`src/rtl/reg_arb_pkg.sv`:
```
// reg_arb_pkg: shared types and default constants for the register bus arbiter
package reg_arb_pkg;

    typedef enum logic [1:0] {IDLE, ACCESS, ACK, LOCKED} state_t;

    typedef logic req_id_t;

    localparam logic [7:0] DEF_BASE         = 8'h40;
    localparam int         DEF_DEPTH        = 20;
    localparam int         DEF_LOCK_TIMEOUT = 255;

endpackage

```
`src/rtl/reg_arb_lock_timer.sv`:
```
// reg_arb_lock_timer: 8-bit idle counter, tc pulses on the LIMIT-th consecutive increment
module reg_arb_lock_timer
    import reg_arb_pkg::*;
#(
    parameter int LIMIT = DEF_LOCK_TIMEOUT
) (
    input  logic clk,
    input  logic rst,
    input  logic clr,
    input  logic inc,
    output logic tc
);

    logic [7:0] cnt;

    assign tc = inc && (cnt == 8'(LIMIT - 1));

    // count idle cycles; restart on clear or on reaching the limit
    always_ff @(posedge clk or posedge rst) begin
        if (rst) cnt <= '0;
        else if (clr || tc) cnt <= '0;
        else if (inc) cnt <= cnt + 8'd1;
    end

endmodule

```
`src/rtl/reg_bus_arbiter.sv`:
```
// reg_bus_arbiter: two-requester round-robin arbiter with range check and lock for the parameter register file
// Optional: define REG_ARB_ERR_CNT_EN to add a saturating err_count output.
module reg_bus_arbiter
    import reg_arb_pkg::*;
#(
    parameter logic [7:0] BASE         = DEF_BASE,
    parameter int         DEPTH        = DEF_DEPTH,
    parameter int         LOCK_TIMEOUT = DEF_LOCK_TIMEOUT
) (
    input  logic       clk,
    input  logic       rst,
    input  logic       r0_req,
    input  logic       r0_we,
    input  logic       r0_lock,
    input  logic [7:0] r0_index,
    input  logic [7:0] r0_wdata,
    output logic       r0_ack,
    output logic       r0_err,
    output logic [7:0] r0_rdata,
    input  logic       r1_req,
    input  logic       r1_we,
    input  logic       r1_lock,
    input  logic [7:0] r1_index,
    input  logic [7:0] r1_wdata,
    output logic       r1_ack,
    output logic       r1_err,
    output logic [7:0] r1_rdata,
    output logic       lock_abort,
    output logic       reg_write,
    output logic       reg_read,
    output logic [7:0] reg_index,
    output logic [7:0] reg_data_in,
    input  logic [7:0] reg_data_out
`ifdef REG_ARB_ERR_CNT_EN
    ,
    output logic [7:0] err_count
`endif
);

    localparam logic [8:0] LIM = 9'(BASE) + 9'(DEPTH);

    state_t     state, state_n;
    req_id_t    winner, winner_n, rr_ptr, rr_n, owner, owner_n, sel;
    logic       we_q, we_n, lock_q, lock_n, rng_q, rng_n;
    logic       grant, sel_we, sel_lock, sel_rng;
    logic [7:0] sel_index, sel_wdata;
    logic       write_n, read_n, ack0_n, ack1_n, err_n, abort_n;
    logic [7:0] index_n, data_n, rdata_n;
    logic       tmr_clr, tmr_inc, tmr_tc;

    assign sel       = (state == LOCKED) ? owner : (r1_req & (~r0_req | rr_ptr));
    assign grant     = (state == IDLE) ? (r0_req | r1_req) :
                       (state == LOCKED) ? (sel ? r1_req : r0_req) : 1'b0;
    assign sel_we    = sel ? r1_we : r0_we;
    assign sel_lock  = sel ? r1_lock : r0_lock;
    assign sel_index = sel ? r1_index : r0_index;
    assign sel_wdata = sel ? r1_wdata : r0_wdata;
    assign sel_rng   = (sel_index >= BASE) && ({1'b0, sel_index} < LIM);

    assign tmr_inc = (state == LOCKED) && !grant;
    assign tmr_clr = (state == ACK) || grant;

    reg_arb_lock_timer #(.LIMIT(LOCK_TIMEOUT)) u_timer (
        .clk (clk),
        .rst (rst),
        .clr (tmr_clr),
        .inc (tmr_inc),
        .tc  (tmr_tc)
    );

    // next state, latched transaction fields and next values of the registered outputs
    always_comb begin
        state_n  = state;
        winner_n = winner;
        we_n     = we_q;
        lock_n   = lock_q;
        rng_n    = rng_q;
        rr_n     = rr_ptr;
        owner_n  = owner;
        write_n  = 1'b0;
        read_n   = 1'b0;
        index_n  = '0;
        data_n   = '0;
        ack0_n   = 1'b0;
        ack1_n   = 1'b0;
        err_n    = 1'b0;
        rdata_n  = '0;
        abort_n  = 1'b0;
        case (state)
            IDLE, LOCKED: begin
                if (grant) begin
                    state_n  = ACCESS;
                    winner_n = sel;
                    we_n     = sel_we;
                    lock_n   = sel_lock;
                    rng_n    = sel_rng;
                    write_n  = sel_rng & sel_we;
                    read_n   = sel_rng & ~sel_we;
                    index_n  = sel_rng ? sel_index - BASE : '0;
                    data_n   = sel_rng ? sel_wdata : '0;
                end else if (tmr_tc) begin
                    state_n = IDLE;
                    abort_n = 1'b1;
                    rr_n    = ~owner;
                end
            end
            ACCESS: begin
                state_n = ACK;
                ack0_n  = ~winner;
                ack1_n  = winner;
                err_n   = ~rng_q;
                rdata_n = (rng_q && !we_q) ? reg_data_out : '0;
            end
            ACK: begin
                if (lock_q) begin
                    state_n = LOCKED;
                    owner_n = winner;
                end else begin
                    state_n = IDLE;
                    rr_n    = ~winner;
                end
            end
            default: state_n = IDLE;
        endcase
    end

    // state, arbitration bookkeeping and all outputs are flops so strobes and acks are glitch-free
    always_ff @(posedge clk or posedge rst) begin
        if (rst) begin
            state       <= IDLE;
            winner      <= 1'b0;
            we_q        <= 1'b0;
            lock_q      <= 1'b0;
            rng_q       <= 1'b0;
            rr_ptr      <= 1'b0;
            owner       <= 1'b0;
            reg_write   <= 1'b0;
            reg_read    <= 1'b0;
            reg_index   <= '0;
            reg_data_in <= '0;
            r0_ack      <= 1'b0;
            r1_ack      <= 1'b0;
            r0_err      <= 1'b0;
            r1_err      <= 1'b0;
            r0_rdata    <= '0;
            r1_rdata    <= '0;
            lock_abort  <= 1'b0;
        end else begin
            state       <= state_n;
            winner      <= winner_n;
            we_q        <= we_n;
            lock_q      <= lock_n;
            rng_q       <= rng_n;
            rr_ptr      <= rr_n;
            owner       <= owner_n;
            reg_write   <= write_n;
            reg_read    <= read_n;
            reg_index   <= index_n;
            reg_data_in <= data_n;
            r0_ack      <= ack0_n;
            r1_ack      <= ack1_n;
            r0_err      <= ack0_n & err_n;
            r1_err      <= ack1_n & err_n;
            r0_rdata    <= ack0_n ? rdata_n : '0;
            r1_rdata    <= ack1_n ? rdata_n : '0;
            lock_abort  <= abort_n;
        end
    end

`ifdef REG_ARB_ERR_CNT_EN
    // count error acks and lock timeouts, saturating at 255
    always_ff @(posedge clk or posedge rst) begin
        if (rst) err_count <= '0;
        else if ((r0_err || r1_err || lock_abort) && err_count != 8'hFF) err_count <= err_count + 8'd1;
    end
`endif

endmodule

```
`config.mk`:
```
export PLATFORM = ihp-sg13g2
export DESIGN_NAME = reg_bus_arbiter
export DESIGN_NICKNAME = d
export VERILOG_FILES = /design/src/rtl/reg_arb_pkg.sv /design/src/rtl/reg_arb_lock_timer.sv /design/src/rtl/reg_bus_arbiter.sv
export SDC_FILE = /design/constraint.sdc
export NUM_CORES = 1
export LEC_CHECK = 0
export ABC_AREA = 1
export BUFFER_PORTS_ARGS = -buffer_cell sg13g2_buf_2
export CORE_MARGIN = 22
export CORE_UTILIZATION = 50
export CTS_CLUSTER_SIZE = 7
export DETAILED_ROUTE_END_ITERATION = 12
export GPL_TIMING_DRIVEN = 0
export MAX_ROUTING_LAYER = Metal4
export PLACE_DENSITY = 0.78
export SLEW_MARGIN = 25
export SYNTH_ARGS = -nofsm -noshare
export SYNTH_HDL_FRONTEND = slang
export SYNTH_HIERARCHICAL = 1
export SYNTH_SLANG_ARGS = --single-unit
export TNS_END_PERCENT = 10
```
`constraint.sdc`:
```
create_clock -name clk -period 3 [get_ports clk]
set_input_delay 0.45 -clock clk [delete_from_list [all_inputs] [get_ports clk]]
set_output_delay 0.45 -clock clk [all_outputs]
set_load 0.05 [all_outputs]
```
==> impl_results.md, run 1 <==
* Status: finished, final reports clean
* Share of post-route cells with drive strength above 1 at 0.349
* Total routed wirelength at 8260 µm
* Synth Instances at 247
* Largest area contributor in the netlist: dfrbpq_1
* Max-fanout violation count at 0
* I/O Pins at 87
* Final Core Density at 0.635
* P per Cell Area at 355 nW/µm²
* Slew @ Worst Pin at 251 ps
* Share of the synthesized area in the top cell type at 0.600
* Slack of the worst reg-to-reg path at 1320 ps
* Global route overflow at 0
* Critical Path RT at 3110 ps
* Clock buffer count from CTS at 9
* Worst Path Arrival at 1790 ps
* N_diodes at 0
* CTS root buf: buf_4
* Fin crit share at 0.560
* CP Class: reg -> reg
* Final ANT Viol Nets at 0
* Die Area at 18,500 µm²
* Clk pwr share at 0.137
* CTS Hold Buffers Added at 0
* Critical path's slowest cell: dfrbpq_1
* Hold Path End: lock_q
* Cell Chain, Critical Path: nand2_2 > inv_1 > nand2_2 > nand2_2 > buf_8 > buf_1 > nand2_1 > o21ai_1 > nand2_1 > nand2_2 > buf_8 > buf_1 > nor2_2
* Die W at 136 µm
* Power Total at 0.00188 W
* CTS tree: done
* Post-CTS Setup Inserts at 0
* Worst flop-to-flop path endpoint: reg_index[1]
* WL per Instance at 22.9 µm
* Top_reg_cell synth: dfrbpq_1
* Peak supply drop at 4.15 mV
* Sw Share at 0.277
* Placed cell areas at 5130 µm²
* Gates resized, CTS repair at 0
* Endpoints failing setup at 0
* Worst Setup Start Kind: flip-flop
* Num tapcells at 0
* Largest net degree at the start of global routing at 9
* Final Hold Vio Count at 0
* Post-DP HPWL at 6790 µm
* Avg Vias per Cell at 5.24
* Clk_skew at 4.97 ps
* Initial Utilization at 0.510
* Clk Latency, worst-skew pair at 230 ps
* Comb power frac at 0.271
* Switch Pwr at 0.000519 W
* Tmin final at 1680 ps
* Syn Area/Cell at 17.2 µm²
* Design area at 5280 µm²
* First-pass GRT wire length at 12,400 µm
* Slew headroom at 0.900
* Seq cells post-synth at 52
* Synthesis Warnings at 4
* Max FO, Critical Path at 8
* Hold Path Cell Cnt at 2
* Clk sinks at 52
* Die Span Y at 136 µm
* # rows at 24
* Synthesized area at 4250 µm²
* Depth of the most critical reg-to-reg path at 13
* H-tree depth at 3
* Via count at 1,890
* DRT iter0 DRCs at 114
* CTS clk-pin slew, worst paths at 50 ps
* DRC viols at 0
* Hold path startpoint: lock_q
* Core area at 8320 µm²
* Reg-to-Reg Start: state[1]
* Int Power at 0.00136 W
* Max Root-Sink Buffers at 2
* RSZ-0062 raised after global routing: false
* DRT Pass-1 Iters at 4
* Sequential fraction of the synthesis area at 0.600
* Distinct cells, synth at 24
* Static leakage at 217 nW
* Vias in the first global route at 1,971
* Initial antenna violation count at 0
* Biggest cell delay along the critical path at 260 ps
* Port Buffers at 83
* RePlAce Congestion at 0.699
* Top-count cell post-synth: dfrbpq_1
* Fmax at 595 MHz
* Worst Setup End Kind: flip-flop
* Max_cap viols at 0
* Pins over their slew limit at 0
* Final #Nets at 407
* Most used cell, CP: nand2_2
* Setup TNS at 0 ps
* Most area-consuming cells after synthesis: dfrbpq_1 (60%), nand2_1 (5.5%), nor2_2 (4.9%)
* Post-synthesis to final-layout area growth at 24.4%
* Sequential Power Share at 0.592
* GRT Total Usage at 0.0874
* Hold/Removal Path Class: reg -> reg
* Synth top cells by count: dfrbpq_1 (52), inv_1 (33), nand2_1 (32)
==> critical path: cells and delay by family, from the launching register on <==
kind / cells / cell delay, ps
compound gates: 1 / 60
buf+inv: 5 / 640
flops: 1 / 260
simple gates: 7 / 590
==> metrics by stage <==
step / cells / hold slack (ps) / setup WS, ps
after global routing: 361 / 310 / 1120
after CTS: 361 / 294 / 1330
after detailed placement: 348 / 279 / 1130
after floorplan: 249 / 260 / 1450
after global placement: 332 / 275 / 1260
final: 361 / 292 / 1320
==> flip-flops by register name, indices dropped and copies added (netlist names), 2 cells and up <==
| signal | count |
|---|---|
| state | 2 |
| r1_rdata | 8 |
| u_timer/cnt | 8 |
| r0_rdata | 8 |
| reg_index | 5 |
| reg_data_in | 8 |
==> power by group through the flow <==
stage	sequential [W]	combinational, W	clock (W)
4_1_cts	0.00111	0.000511	0.000268
6_report	0.00111	0.000508	0.000256
3_5_place_dp	0.00112	0.000507	0
3_3_place_gp	0.00112	0.000471	0
5_1_grt	0.00111	0.000558	0.000290
2_1_floorplan	0.00118	0.000299	0
==> worst max-delay path by stage <==
| stage | end | from | slack (ps) | depth (start not counted) |
|---|---|---|---|---|
| 2_1_floorplan | rr_ptr | r0_req | 1450 | 13 |
| 3_3_place_gp | rr_ptr | r0_req | 1260 | 14 |
| 3_5_place_dp | reg_index[3] | r0_req | 1130 | 13 |
| 4_1_cts | reg_index[1] | state[1] | 1330 | 13 |
| 5_1_grt | reg_data_in[3] | state[1] | 1120 | 13 |
| 6_report | reg_index[1] | state[1] | 1320 | 13 |
==> cell type report <==
class | instances | area, µm²
timing repair buffer | 99 | 869
clock buffer | 9 | 131
tie | 3 | 21.8
clock inverter | 4 | 21.8
sequential | 52 | 2550
fill | 436 | 3040
buffer | 8 | 90.7
inverter | 34 | 191
multi-input combinational | 152 | 1410
==> routing by layer <==
layer	global-route usage	wire [µm]
Metal5	-	0
Metal4	0	145
Metal3	0.0956	3570
Metal2	0.164	4550
==> cell usage in the layout, fill, tap and decap left out <==
master     n
buf_2     83
dfrbpq_1  52
inv_1     37
nand2_1   32
buf_1     22
nor3_1    19
nor2_2    19
a21oi_1   17
nor2b_1   14
nor2_1    13
buf_4      9
nand2_2    8
o21ai_1    8
nand3_1    4
nand2b_1   4
nand4_1    3
tielo      3
buf_8      2
nand3b_1   2
nor2b_2    2
xnor2_1    2
xor2_1     2
a21oi_2    1
mux2_1     1
nor3_2     1
inv_4      1
==> logic make-up (layout without fill, tap and decap cells) <==
logic type / count (synthesis) / in the layout / synth area share
buffers and inverters: 42 / 154 / 0.0662
other: 1 / 3 / 0.00171
DFF: 52 / 52 / 0.600
AOI/OAI and AO/OA: 26 / 26 / 0.0568
and+or+nand+nor: 121 / 121 / 0.257
xor gates and xnor gates: 4 / 4 / 0.0137
muxes: 1 / 1 / 0.00427
No activity file was read; power rests on OpenSTA's default activity.
==> run 2, diff against run 1 <==
CORE_UTILIZATION = 46   (was 50)
PLACE_DENSITY = 0.75   (was 0.78)
clock period = 1.5 ns   (was 3 ns; I/O delays follow)
==> run 2 against run 1 <==
Effect of this change: first-iteration DRC count is 31% lower; register-to-register slack worse by 1200 ps; hold slack worse by 140 ps; fmax is 20% higher; sequential cell count stayed put; worst setup slack worse by 1200 ps; design area is 1.6% higher; global-route usage is 0.50 points lower; core utilization is 4.0 points lower; clock skew hardly changed; sequential power is 100% higher; combinational power is 100% higher.
==> impl_results.md, run 2 (synthesis gave the netlist of run 1 again) <==
* Fmax at 713 MHz
* Metal2 Use GR at 0.153
* H-tree depth at 3
* Share of post-route cells with drive strength above 1 at 0.360
* GRT Total Usage at 0.0824
* Core area at 9030 µm²
* Global Route Metal3 Usage at 0.0913
* Slew headroom at 0.909
* CTS root buf: buf_4
* Design area at 5370 µm²
* DRT Pass-1 Iters at 4
* Metal4 Track Usage GR at 0
* Post-synthesis to final-layout area growth at 26.4%
* Int Power at 0.00274 W
* Most common cell after layout, fill and taps aside: buf_2
* Sw Share at 0.274
* Clk_skew at 5.34 ps
* Final Core Density at 0.595
* Critical Path RT at 1610 ps
* Die W at 140 µm
* Max-fanout violation count at 0
* Comb power frac at 0.276
* Largest net degree at the start of global routing at 9
* Sequential Power Share at 0.589
* Hold/Removal Path Class: in -> reg
* Hold Slack at 157 ps
* Via count at 1,906
* # rows at 25
* Endpoints failing setup at 0
* Slew @ Worst Pin at 228 ps
* CTS tree: done
* Initial Utilization at 0.470
* Static leakage at 256 nW
* Max_cap viols at 0
* Placed cell areas at 5130 µm²
* Post-DP HPWL at 6780 µm
* Final #Nets at 415
* Die Span Y at 140 µm
* Global route overflow at 0
* Peak supply drop at 4.93 mV
* Power Total at 0.00378 W
* Final Hold Vio Count at 0
* Vias in the first global route at 2,049
* Max FO, Critical Path at 8
* Hold Path Cell Cnt at 3
* Switch Pwr at 0.00104 W
* Clk Latency, worst-skew pair at 230 ps
* RePlAce Congestion at 0.684
* Worst Setup End Kind: flip-flop
* Layer with the highest usage: Metal2
* Worst Path Arrival at 1520 ps
* Clock buffer count from CTS at 9
* CTS clk-pin slew, worst paths at 50 ps
* Pins over their slew limit at 0
* Max Root-Sink Buffers at 2
* Status: finished, final reports clean
* Initial antenna violation count at 0
* Depth of the most critical reg-to-reg path at 13
* Worst Setup Start Kind: flip-flop
* Num tapcells at 0
* CTS Hold Buffers Added at 0
* WL per Instance at 22.4 µm
* Final ANT Viol Nets at 0
* CP Class: reg -> reg
* Die Area at 19,600 µm²
* DRT iter0 DRCs at 79
* I/O Pins at 87
* DRC viols at 0
* Total routed wirelength at 8250 µm
* Clk sinks at 52
* Tmin final at 1400 ps
* Fin crit share at 0.934
* Port Buffers at 83
* P per Cell Area at 704 nW/µm²
* Commonest cells after routing, fill and taps aside: buf_2 (84), dfrbpq_1 (50), inv_1 (36)
* First-pass GRT wire length at 12,700 µm
* Clk pwr share at 0.136
* Avg Vias per Cell at 5.17
* N_diodes at 0
* Setup TNS at 0 ps
==> run 2: cell count changes in the layout (fill, tap and decap cells not counted), sizes merged <==
cell / before / now
buf: 116 / 124
==> run 2: power by group through the flow <==
| stage | clock, W | sequential, W | combinational (W) |
|---|---|---|---|
| global route | 0.000579 | 0.00224 | 0.00114 |
| CTS | 0.000530 | 0.00222 | 0.00102 |
| finish | 0.000513 | 0.00222 | 0.00104 |
| floorplan | 0 | 0.00236 | 0.000598 |
| detailed placement | 0 | 0.00225 | 0.000998 |
| global placement | 0 | 0.00224 | 0.000944 |
==> run 2: path summary, 6_finish.rpt <==
path | from | slack, ps | to
setup / recovery | state[1] | 100 | reg_data_in[1]
hold / removal | reg_data_out[4] | 160 | r1_rdata[4]
setup reg to reg | state[1] | 100 | reg_data_in[1]
hold reg to reg | rng_q | 290 | r0_err
max in group asynchronous | rst | 810 | lock_q
min in group asynchronous | rst | 380 | u_timer/cnt[4]
==> run 2: area by class of cell <==
cell class	instances	area, µm²
buffer	8	90.7
inverter	34	192
sequential	52	2550
multi-input combinational	152	1420
clock buffer	9	131
clock inverter	4	21.8
fill	489	3660
timing repair buffer	107	943
tie	3	21.8
==> run 2: repair_timing <==
item,in CTS,in global routing
setup endpoints to repair,9,19
gates resized for setup,4,3
pin swaps,0,4
setup buffers,0,8
==> run 2: critical path, stage by stage, from the launching register on <==
cell	delay, ps
dfrbpq_2	230
nand2_2	80
nand3_1	70
buf_4	100
nand2_2	70
buf_8	90
buf_2	100
nor2_1	60
a21oi_1	50
nor2_2	70
nand2_2	100
buf_8	100
buf_4	110
nor2_2	50
==> run 2: through the flow <==
stage | setup WS (ps) | std cells
3_5_place_dp | -145 | 348
4_1_cts | -9.05 | 361
6_report | 98.3 | 369
3_3_place_gp | -39.8 | 332
5_1_grt | -3.17 | 369
2_1_floorplan | 121 | 249
==> run 2: routing by layer <==
| layer | vias to the layer above | wire length, µm | share of wire |
|---|---|---|---|
| Metal5 | - | 0 | 0 |
| Metal4 | 0 | 100 | 0.012 |
| Metal3 | 24 | 3630 | 0.44 |
| Metal2 | 822 | 4520 | 0.55 |
| Metal1 | 1060 | - | - |
==> run 3, diff against run 2 <==
ABC_AREA = unset   (was 1)
CORE_UTILIZATION = 50   (was 46)
PLACE_DENSITY = 0.77   (was 0.75)
SKIP_LAST_GASP = 1   (was unset)
clock period = 1.35 ns   (was 1.5 ns; I/O delays follow)
==> run 3 against run 2 <==
Effect of this change: the run now ends with setup timing unresolved; area after synthesis grew 3.8%; global-route usage grew 1.2 points; design area grew 4.3%; sequential power grew 10%; critical path depth shrank 2; critical path type unchanged; highest routed layer unchanged.
==> impl_results.md, run 3 <==
* Pins over their slew limit at 0
* Tmin final at 1390 ps
* Synth Instances at 238
* Share of the synthesized area in the top cell type at 0.578
* DRC viols at 0
* N_diodes at 0
* CTS root buf: buf_4
* Commonest cells after routing, fill and taps aside: buf_2 (93), dfrbpq_1 (50), buf_1 (32)
* Peak supply drop at 8.48 mV
* Synthesis Warnings at 4
* Clk Latency, worst-skew pair at 240 ps
* DRT iter0 DRCs at 112
* Hold Slack at 121 ps
* Synth top cells by count: dfrbpq_1 (52), nand3_1 (28), a21oi_1 (22)
* Via count at 2,103
* Slew @ Worst Pin at 236 ps
* # rows at 24
* Hold/Removal Path Class: in -> reg
* Clk_skew at 7.81 ps
* Max Root-Sink Buffers at 2
* DRT Metal2 WL at 5030 µm
* Reg-to-Reg Start: state[1]
* Max_cap viols at 0
* Synthesized area at 4410 µm²
* Final #Nets at 414
* Fin crit share at 1.03
* Hold path startpoint: reg_data_out[0]
* Slew headroom at 0.906
* Status: complete, but fails checks
* Worst Path Arrival at 1510 ps
* Final ANT Viol Nets at 0
* Clk pwr share at 0.132
* Most common cell after layout, fill and taps aside: buf_2
* Final WS setup at -36.5 ps
* Core area at 8490 µm²
* Top-count cell post-synth: dfrbpq_1
* Sequential Power Share at 0.554
* Static leakage at 212 nW
* Post-synthesis to final-layout area growth at 26.9%
* RSZ-0062 raised after global routing: true
* Max FO, Critical Path at 4
* H-tree depth at 3
* CTS tree: done
* First-pass GRT wire length at 14,200 µm
* Seq cells post-synth at 52
* Wire length on Metal4 at 230 µm
* Sw Share at 0.265
* CP Class: reg -> reg
* Share of post-route cells with drive strength above 1 at 0.326
* CTS clk-pin slew, worst paths at 50 ps
* Fill count at 423
* Pre-CTS WS at -267 ps
* P per Cell Area at 788 nW/µm²
* Failing checks: setup timing
* Die Span Y at 138 µm
* I/O Pins at 87
* Critical Path RT at 1470 ps
* Critical Path Start: state[1]
* Vias in the first global route at 2,125
* Clk sinks at 52
* Post-placement cell count at 343
* Largest area contributor in the netlist: dfrbpq_1
* Distinct cells, synth at 30
* Int Power at 0.00324 W
* WL per Instance at 25.9 µm
* Fmax at 721 MHz
* Post-DP HPWL at 7290 µm
* Num tapcells at 0
* Most area-consuming cells after synthesis: dfrbpq_1 (58%), nand3_1 (5.8%), a21oi_1 (4.5%)
* Die Area at 19,000 µm²
* Initial antenna violation count at 0
* Global route overflow at 0
* Initial Utilization at 0.519
* Final Core Density at 0.659
* CTS Hold Buffers Added at 0
* Non-filler cells, final at 368
* Worst Setup Start Kind: flip-flop
* RePlAce Congestion at 0.714
* Syn Area/Cell at 18.5 µm²
* Max-fanout violation count at 0
* GRT Total Usage at 0.0941
* Switch Pwr at 0.00117 W
* Largest net degree at the start of global routing at 9
* Avg Vias per Cell at 5.71
* DRT Pass-1 Iters at 4
* Total routed wirelength at 9540 µm
* Endpoints failing setup at 8
* Sequential fraction of the synthesis area at 0.578
* Worst Setup End Kind: flip-flop
* Setup TNS at -154 ps
* Clock buffer count from CTS at 9
* Final Hold Vio Count at 0
* Die W at 138 µm
* Top_reg_cell synth: dfrbpq_1
* Port Buffers at 83
* Metal3 WL at 4280 µm
* Comb power frac at 0.314
==> run 3: path summary, 6_finish.rpt <==
kind	cells past startpoint	slack (ps)	endpoint
min in group asynchronous	2	370	u_timer/cnt[3]
max	11	-40	rr_ptr
max in group asynchronous	5	590	r0_rdata[1]
min reg2reg	1	300	r1_err
max reg2reg	11	-40	rr_ptr
min	3	120	r1_rdata[0]
==> run 3: timing repair <==
action,in CTS,in global routing
gates resized for setup,5,1
setup buffers,6,6
setup endpoints to repair,19,8
pin swaps,2,4
cloned,0,0
==> run 3: cells by family after synthesis <==
logic type | after synthesis | share of synthesized area
AND/OR/NAND/NOR | 99 | 0.204
flip-flops | 52 | 0.578
AO/OA/AOI/OAI | 40 | 0.0856
buffers and inverters | 33 | 0.0794
multiplexers | 10 | 0.0420
XOR/XNOR | 3 | 0.00988
other | 1 | 0.00165
==> run 3: final cells by class <==
type | instances | area (µm²) | share of cell area
clock buffers | 9 | 131 | 0.0233
tie cells | 3 | 21.8 | 0.00389
multi-input cells | 152 | 1520 | 0.271
plain buffers | 18 | 269 | 0.0480
flip-flops and latches | 52 | 2550 | 0.456
repair buffers | 115 | 1000 | 0.179
inverters | 15 | 83.5 | 0.0149
clock inverters | 4 | 21.8 | 0.00389
==> run 3: per-stage QoR <==
stage	cell area [µm²]	total power [W]
6_report	5600	0.00441
5_1_grt	5600	0.00459
2_1_floorplan	4440	0.00341
3_5_place_dp	5340	0.00378
4_1_cts	5540	0.00440
3_3_place_gp	5190	0.00369
==> run 3: per-layer routing <==
layer	vias up	share of wire	track usage
Metal5	-	0	-
Metal4	0	0.024	0
Metal3	48	0.45	0.105
Metal2	940	0.53	0.173
Metal1	1115	-	-
==> run 3: power groups by stage <==
stage / Clock, W / Sequential [W] / Combinational (W)
2_1_floorplan: 0 / 0.00260 / 0.000814
6_report: 0.000581 / 0.00245 / 0.00138
5_1_grt: 0.000647 / 0.00246 / 0.00148
4_1_cts: 0.000599 / 0.00244 / 0.00135
3_3_place_gp: 0 / 0.00250 / 0.00119
3_5_place_dp: 0 / 0.00250 / 0.00129
==> run 3: worst max-delay path, stage by stage (launching register included) <==
cell      delay (ps)
dfrbpq_2         200
and2_1           100
buf_8             80
nor2b_2          110
nand4_1           90
buf_2            110
nor3_2           130
inv_2             50
o21ai_1           90
a22oi_1           70
nor2b_1           80
mux2_1           170
